<file path="src/rtl/branch_sequencer.sv">
// branch_sequencer: resolves one conditional branch at a time using the shared comparator.

// comparator: unsigned magnitude compare, 00 lt, 01 gt, 10 eq.
module comparator #(
    parameter int WIDTH = 16
) (
    input  logic [WIDTH-1:0] a,
    input  logic [WIDTH-1:0] b,
    output logic [1:0]       res
);
    assign res = (a < b) ? 2'b00 : (a > b) ? 2'b01 : 2'b10;
endmodule

module branch_sequencer #(
    parameter int DATA_WIDTH = 16,
    parameter int PC_WIDTH   = 16
) (
    input  logic                  clk,
    input  logic                  rst_n,
    input  logic                  req_valid,
    output logic                  req_ready,
    input  logic [2:0]            req_cond,
    input  logic [PC_WIDTH-1:0]   req_pc,
    input  logic [PC_WIDTH-1:0]   req_offset,
    input  logic                  opnd_valid,
    input  logic [DATA_WIDTH-1:0] opnd_a,
    input  logic [DATA_WIDTH-1:0] opnd_b,
    input  logic                  kill,
    output logic                  stall,
    output logic                  resp_valid,
    output logic                  resp_taken,
    output logic                  resp_illegal,
    output logic                  redirect_valid,
    output logic [PC_WIDTH-1:0]   redirect_pc
);
    localparam logic [1:0] IDLE      = 2'd0;
    localparam logic [1:0] WAIT_OPND = 2'd1;
    localparam logic [1:0] COMPARE   = 2'd2;
    localparam logic [1:0] RESOLVE   = 2'd3;

    logic [1:0]            state_q, state_d;
    logic [2:0]            cond_q, cond_d;
    logic [PC_WIDTH-1:0]   pc_q, pc_d;
    logic [PC_WIDTH-1:0]   off_q, off_d;
    logic [PC_WIDTH-1:0]   target_q, target_d;
    logic [DATA_WIDTH-1:0] a_q, a_d;
    logic [DATA_WIDTH-1:0] b_q, b_d;
    logic [1:0]            cmp_q, cmp_d;
    logic [1:0]            cmp_res;
    logic                  accept;
    logic                  taken;
    logic                  in_resolve;

    comparator #(.WIDTH(DATA_WIDTH)) u_cmp (
        .a   (a_q),
        .b   (b_q),
        .res (cmp_res)
    );

    assign accept     = req_valid && req_ready;
    assign in_resolve = (state_q == RESOLVE);

    // Next-state and capture logic; kill aborts any in-flight branch.
    always_comb begin
        state_d  = state_q;
        cond_d   = cond_q;
        pc_d     = pc_q;
        off_d    = off_q;
        target_d = target_q;
        a_d      = a_q;
        b_d      = b_q;
        cmp_d    = cmp_q;
        if (state_q == IDLE) begin
            if (accept) begin
                cond_d  = req_cond;
                pc_d    = req_pc;
                off_d   = req_offset;
                a_d     = opnd_valid ? opnd_a : a_q;
                b_d     = opnd_valid ? opnd_b : b_q;
                state_d = opnd_valid ? COMPARE : WAIT_OPND;
            end
        end else if (kill) begin
            state_d = IDLE;
        end else if (state_q == WAIT_OPND) begin
            if (opnd_valid) begin
                a_d     = opnd_a;
                b_d     = opnd_b;
                state_d = COMPARE;
            end
        end else if (state_q == COMPARE) begin
            cmp_d    = cmp_res;
            target_d = pc_q + PC_WIDTH'(1) + off_q;
            state_d  = RESOLVE;
        end else begin
            state_d = IDLE;
        end
    end

    // Map the registered compare code onto the branch condition; code 11 and cond 111 never take.
    always_comb begin
        taken = (cond_q == 3'd0) ? (cmp_q == 2'b10) :
                (cond_q == 3'd1) ? (cmp_q == 2'b00 || cmp_q == 2'b01) :
                (cond_q == 3'd2) ? (cmp_q == 2'b00) :
                (cond_q == 3'd3) ? (cmp_q == 2'b01) :
                (cond_q == 3'd4) ? (cmp_q == 2'b00 || cmp_q == 2'b10) :
                (cond_q == 3'd5) ? (cmp_q == 2'b01 || cmp_q == 2'b10) :
                (cond_q == 3'd6);
    end

    // State and captured data registers.
    always_ff @(posedge clk or negedge rst_n) begin
        if (!rst_n) begin
            state_q  <= IDLE;
            cond_q   <= '0;
            pc_q     <= '0;
            off_q    <= '0;
            target_q <= '0;
            a_q      <= '0;
            b_q      <= '0;
            cmp_q    <= '0;
        end else begin
            state_q  <= state_d;
            cond_q   <= cond_d;
            pc_q     <= pc_d;
            off_q    <= off_d;
            target_q <= target_d;
            a_q      <= a_d;
            b_q      <= b_d;
            cmp_q    <= cmp_d;
        end
    end

    assign req_ready      = (state_q == IDLE) && !kill;
    assign stall          = (state_q != IDLE) || accept;
    assign resp_valid     = in_resolve && !kill;
    assign resp_taken     = in_resolve && taken;
    assign resp_illegal   = in_resolve && !kill && (cond_q == 3'd7);
    assign redirect_valid = in_resolve && !kill && taken;
    assign redirect_pc    = target_q;
endmodule

</file>
<file path="config.mk">
export PLATFORM = ihp-sg13g2
export DESIGN_NAME = branch_sequencer
export DESIGN_NICKNAME = d
export VERILOG_FILES = /design/src/rtl/branch_sequencer.sv
export SDC_FILE = /design/constraint.sdc
export NUM_CORES = 1
export LEC_CHECK = 0
export BUFFER_PORTS_ARGS = -buffer_cell sg13g2_buf_2
export CORE_ASPECT_RATIO = 0.8
export CORE_MARGIN = 25
export CORE_UTILIZATION = 60
export DETAILED_ROUTE_END_ITERATION = 8
export PLACE_DENSITY = 0.87
export SLEW_MARGIN = 30
export SYNTH_ARGS = -nofsm -noshare
export SYNTH_HDL_FRONTEND = slang
export SYNTH_HIERARCHICAL = 1
export SYNTH_SLANG_ARGS = --single-unit
</file>
<file path="constraint.sdc">
create_clock -name clk -period 3.2 [get_ports clk]
set_input_delay 0.64 -clock clk [delete_from_list [all_inputs] [get_ports clk]]
set_output_delay 0.64 -clock clk [all_outputs]
set_load 0.01 [all_outputs]
</file>
### Word level (Yosys, flattened, before mapping)

Cells that the tools add are included.

* register bits: 87
* input bits: 72
* output and inout bits: 22
* logic and storage cells: 75

* $add $sub $neg: 2
* $lt $le $gt $ge: 2
* equal/unequal tests: 15
* multiplexer cells: 25
* bitwise gates (word level): 3
* reductions and logical operators: 20

Operators with widths (count)
* $mux 16: 10
* $mux 2: 9
* $add 16x1->16 const B: 1
* $add 16x16->16: 1
* $gt 16x16->1: 1
* $lt 16x16->1: 1
* $eq 3x3->1 const B: 4
* $eq 2x2->1 const B: 3
* $eq 3x2->1 const B: 2
* $logic_and 1x1->1: 6
* $mux 1: 6
* $eq 2x1->1 const B: 2
* $logic_not 2->1: 2
* $logic_or 1x1->1: 4
* $ne 4x4->1 const B: 1
* $reduce_and 2->1: 2
* $reduce_and 4->1: 1
* $reduce_bool 2->1: 2
* $eq 3x1->1 const B: 1
* $logic_not 3->1: 1
* $not 1->1: 3
* $reduce_and 3->1: 1
* $ne 2x1->1 const B: 1
* $ne 2x2->1 const B: 1
* $logic_not 1->1: 1

### Longest topological paths before layout

* depth in word-level cells: 9
* gate-level depth with buffers: 10
* depth with buffers taken out: 10

### By module

The synthesis kept the hierarchy.

By module, submodules not included
* branch_sequencer: instances 1, cells each 343, area each 7406.3 um^2, seq. area each 4262.0 um^2
* comparator: instances 1, cells each 70, area each 747.5 um^2, seq. area each 0.0 um^2

### Least setup slack after synthesis

Ideal clock, no wire load.

* path type: input to output
* from: in kill
* to: out stall
* data arrival time: 1.368 ns
* data required time: 2.560 ns
* path slack: 1.192 ns
* cell stages on the path: 5
* buffers on the path: 2
* path through: nor3_1 -> nand2_1 -> buf_1 -> buf_1 -> nand3b_1

* word-level cells in the longest chain between the ends: 4

RTL lines
* start: declaration: RTL line 28 `input logic kill,`
* $logic_not 1->1: RTL line 133 `assign req_ready = (state_q == IDLE) && !kill;`
* $logic_and 1x1->1: RTL line 133
* $logic_and 1x1->1: RTL line 60 `assign accept = req_valid && req_ready;`
* $logic_or 1x1->1: RTL line 134 `assign stall = (state_q != IDLE) || accept;`
* end: declaration: RTL line 29 `output logic stall,`

Every way passes these cells.

### Worst setup path in the final report

* from: reg cond_q[1]
* to: out redirect_valid

* word-level cells in the longest chain between the ends: 8
* elaborated cells on any way between the ends: 14
* classes of those cells: eq/ne (6); mux (6); reduce/logical (2)

RTL lines
* start: declaration: RTL line 42 `logic [2:0] cond_q, cond_d;`
* start signal: assignment: RTL line 123 `cond_q <= cond_d;`
* $eq 3x3->1 (on tied branches): RTL line 107, 106
* $mux 1: RTL line 106 `(cond_q == 3'd5) ? (cmp_q == 2'b01 || cmp_q == 2'b10) :`
* $mux 1: RTL line 105 `(cond_q == 3'd4) ? (cmp_q == 2'b00 || cmp_q == 2'b10) :`
* $mux 1: RTL line 104 `(cond_q == 3'd3) ? (cmp_q == 2'b01) :`
* $mux 1: RTL line 103 `(cond_q == 3'd2) ? (cmp_q == 2'b00) :`
* $mux 1: RTL line 102 `(cond_q == 3'd1) ? (cmp_q == 2'b00 || cmp_q == 2'b01) :`
* $mux 1 *: RTL line 101 `taken = (cond_q == 3'd0) ? (cmp_q == 2'b10) :`
* $logic_and 1x1->1 *: RTL line 138 `assign redirect_valid = in_resolve && !kill && taken;`
* end: declaration: RTL line 33 `output logic redirect_valid,`

Every way passes the cells marked *; elsewhere a longest branch is shown, timed or not.

==> results.txt <==
- Number of gates resized after cts: 0
- Worst vdd ir: 9.037 mV
* Path type of the worst setup path: register to primary output
* Synthesized area divided by synthesized cell count: 19.74 sq um
- Traced cell by cell, the critical path runs through nor2b_1 > o21ai_1 > mux2_1 > a221oi_1 > nor3_1 > buf_2.
- Number of failing setup endpoints in the final timing report: 0
- Logic gate share of total power: 24.5%
* Final RePlAce weighted congestion: 0.4927
- STA classifies the critical path startpoint as a register.
- Overflow after GRT: 0
- Setup repair after global routing left no endpoint under its margin.
- The tree built by TritonCTS fans out to 87 sinks.
- Among all stages on the critical path, the largest delay is contributed by dfrbpq_1.
- The initial antenna violation count was 0.
- The checks that failed: max-fanout violations.
* Most frequent standard cell in the layout excluding fill and tap cells: buf_2
* Arrival time reported for the critical path endpoint: 1.31 ns
- Status: finished, violations left
- Detailed routing inserted a total of 3415 vias.
- In the final timing run, aggregate negative setup slack is 0 ns.
- Placeable core region: 13230 sq um
- From left edge to right edge, the die measures 180.3 um.
* Net count after synthesis: 485
* Root buffer cell: buf_4
- The share of total power dissipated in the clock network is 18.3%.
* Final min period: 1.949 ns
- Hold timing on the final database bottoms out at a slack of 0.2828 ns.
- The number of clock buffers added by TritonCTS is 17.
- Max-capacitance violation count: 0
- The number of different library cells used by synthesis comes to 33.
* Vertical die dimension: 154.3 um
* Synthesized instance count: 413
- Final wirelength: 15.52 mm
- Yosys printed 4 warnings.
- For the worst setup path, the data required time is 2.56 ns.
- In this run switching power makes up 24.66% of total power.
* Layout-stage area growth over the synthesis result: 16.82%
- Clock latency reported for the late side of the worst-skew pair: 0.33 ns
- Path category of the worst min-delay check: register to register
- For this configuration, the core starts out at a cell density of 61.65%.
- Count of buffers added by post-CTS timing repair for setup: 0
- In this design, the stage delay of the slowest critical-path cell is 0.23 ns.
* Final core utilization: 72.02%
* Net switching component of the power: 0.8885 mW
- Overall fraction of global-route tracks in use: 7.518%
- Routed wire length per instance: 28.37 um
* Mapped Area: 8154 sq um
- Placement row count: 27
* Final Hold Viols: 0
- DIE AREA: 27820 sq um
- Power spread over the standard cell area amounts to 378.3 nW/um^2.
- The flow inserted 0 tap cells.
* Layout cell share with drive strength beyond 1: 23.03%
- For this design, the CTS-stage hold fixing added 0 buffers.
- In this run the remaining antenna-violating nets after routing total 0.
- Largest net degree at the start of global routing: 17
- Final Max Slew Viols: 0
- Buffers added on ports: 93
- Number of register bits inferred by synthesis: 87
* Buffering stage count on the worst path with inverters included: 1
* Vias in the first global route: 3561
- TritonCTS built the clock tree.
* Most frequent cells in the layout: buf_2 (93), dfrbpq_1 (87), mux2_1 (69)
- The first routing iteration left 305 violations.
- Post-DP HPWL: 12.54 mm
- Fin nets: 612
- The first global-routing pass estimated 24.09 mm of wire.
- After filler insertion, the fill cell instance count of the layout stands at 586.
- Summed over all cells, the static leakage comes to 298.3 nW.
- The max-fanout violation count is 1.
* Worst setup EP type: primary output
- Max H-tree Level: 4
- The internal portion of the total power is 2.714 mW.
- F_max: 0.5131 GHz
- Grouping stages by cell kind, the critical path spends the most delay in compound AO/OA/AOI/OAI gates.
- Sequential elements use 52.27% of the synthesized area.
- FF-to-FF setup slack: 1.45 ns
* Crit path max fanout: 6
- Normalized max-slew margin: 83.32%
- Dividing the detail-routed via count by the number of cells gives 6.243.
* Actual transition at the worst max-transition pin: 0.4182 ns
- During I/O placement, the number of pins put on the boundary was 94.
* Worst Clk Skew: 0.002365 ns
* Share of the clock period used by the worst path after layout: 60.90%
- Part of the total power dissipated in sequential elements: 57.2%
* Clock-pin slew on the worst setup and hold paths: 0.03 ns
- Power, Total: 3.603 mW
* Number of design rule violations left after detail routing: 0
- The worst path meets setup with 1.251 ns of slack.
- The first detailed-routing pass took 4 iterations.
- OpenSTA, run right after detailed placement, puts the worst setup slack at 1.230 ns.
- Clock buffer depth: 2
- The number of antenna diodes in the final layout is 0.
==> layout make-up <==
class | instances | area (sq um) | share of cell area [%]
clock buffer | 17 | 391.9 | 4.114
clock inverter | 9 | 48.99 | 0.5143
inverter | 17 | 92.53 | 0.9714
multi-input combinational | 298 | 3698 | 38.82
sequential | 87 | 4262 | 44.74
timing repair buffer | 119 | 1032 | 10.84
==> cells by family (layout without fill, tap and decap cells) <==
logic type	Yosys count	in the layout	share of synthesized area [%]
mux	70	70	15.60
buf+inv	28	162	2.381
flops	87	87	52.27
compound gates	66	66	8.388
simple gates	118	118	13.53
xor+xnor	44	44	7.833
==> layer usage <==
layer   wire length (um)  track usage [%]
Metal5                 0                0
Metal4               389                0
Metal2              8610            19.67
Metal3              6518            11.41
==> power by group through the flow <==
stage	Sequential (mW)	Combinational (mW)	Clock [mW]
floorplan	2.04	0.627	0
global placement	2.06	0.839	0
detailed placement	2.07	0.882	0
CTS	2.06	0.888	0.672
global route	2.09	0.978	0.716
finish	2.06	0.883	0.660
==> final timing paths <==
path	from	end	depth (start not counted)
min in group asynchronous	rst_n	redirect_pc[5]$_DFFE_PN0P_	1
worst max-delay path	cond_q[1]$_DFFE_PN0P_	redirect_valid	6
worst max register to register	off_q[6]$_DFFE_PN0P_	redirect_pc[12]$_DFFE_PN0P_	10
max in group asynchronous	rst_n	off_q[12]$_DFFE_PN0P_	4
worst min-delay path	redirect_pc[1]$_DFFE_PN0P_	redirect_pc[1]$_DFFE_PN0P_	2
worst min register to register	redirect_pc[1]$_DFFE_PN0P_	redirect_pc[1]$_DFFE_PN0P_	2
==> sequential cells by signal (all words and copies together) (netlist names) <==
register and count:
a_q 16, b_q 16, off_q 16, pc_q 16, redirect_pc 16, cond_q 3, cmp_q 2, state_q 2
==> tightest hold or removal path, cell delays in order, from the launching register on <==
cell and delay, ns:
dfrbpq_1 0.18, nand2_1 0.04, o21ai_1 0.04
==> through the flow <==
| step | instance area [sq um] | std cells |
|---|---|---|
| finish | 9526 | 547 |
| global route | 9526 | 547 |
| CTS | 9526 | 547 |
| detailed placement | 9085 | 521 |
| global placement | 9085 | 521 |
| floorplan | 8154 | 413 |
==> cell usage after synthesis, drive strengths merged <==
| cell type | instances | share of area, % |
|---|---|---|
| dlygate4sd2 | 1 | 0.18 |
| a21oi | 12 | 1.5 |
| nand3b | 1 | 0.16 |
| xor2 | 20 | 3.6 |
| xnor2 | 24 | 4.3 |
| a21o | 2 | 0.33 |
| a221oi | 11 | 2.0 |
| and4 | 1 | 0.18 |
| nand2b | 14 | 1.6 |
| nor2 | 22 | 2.0 |
| o21ai | 38 | 4.2 |
| or3 | 4 | 0.62 |
| nor3 | 9 | 1.3 |
| a22oi | 3 | 0.40 |
| nor4 | 11 | 2.1 |
| inv | 17 | 1.1 |
| nand3 | 5 | 0.56 |
| buf | 10 | 1.1 |
| nor2b | 8 | 0.89 |
| nand2 | 32 | 2.9 |
| and2 | 6 | 0.67 |
| mux2 | 70 | 16 |
| dfrbpq | 87 | 52 |
| or2 | 5 | 0.60 |
Note: power is estimated with default switching activity, not from simulation.
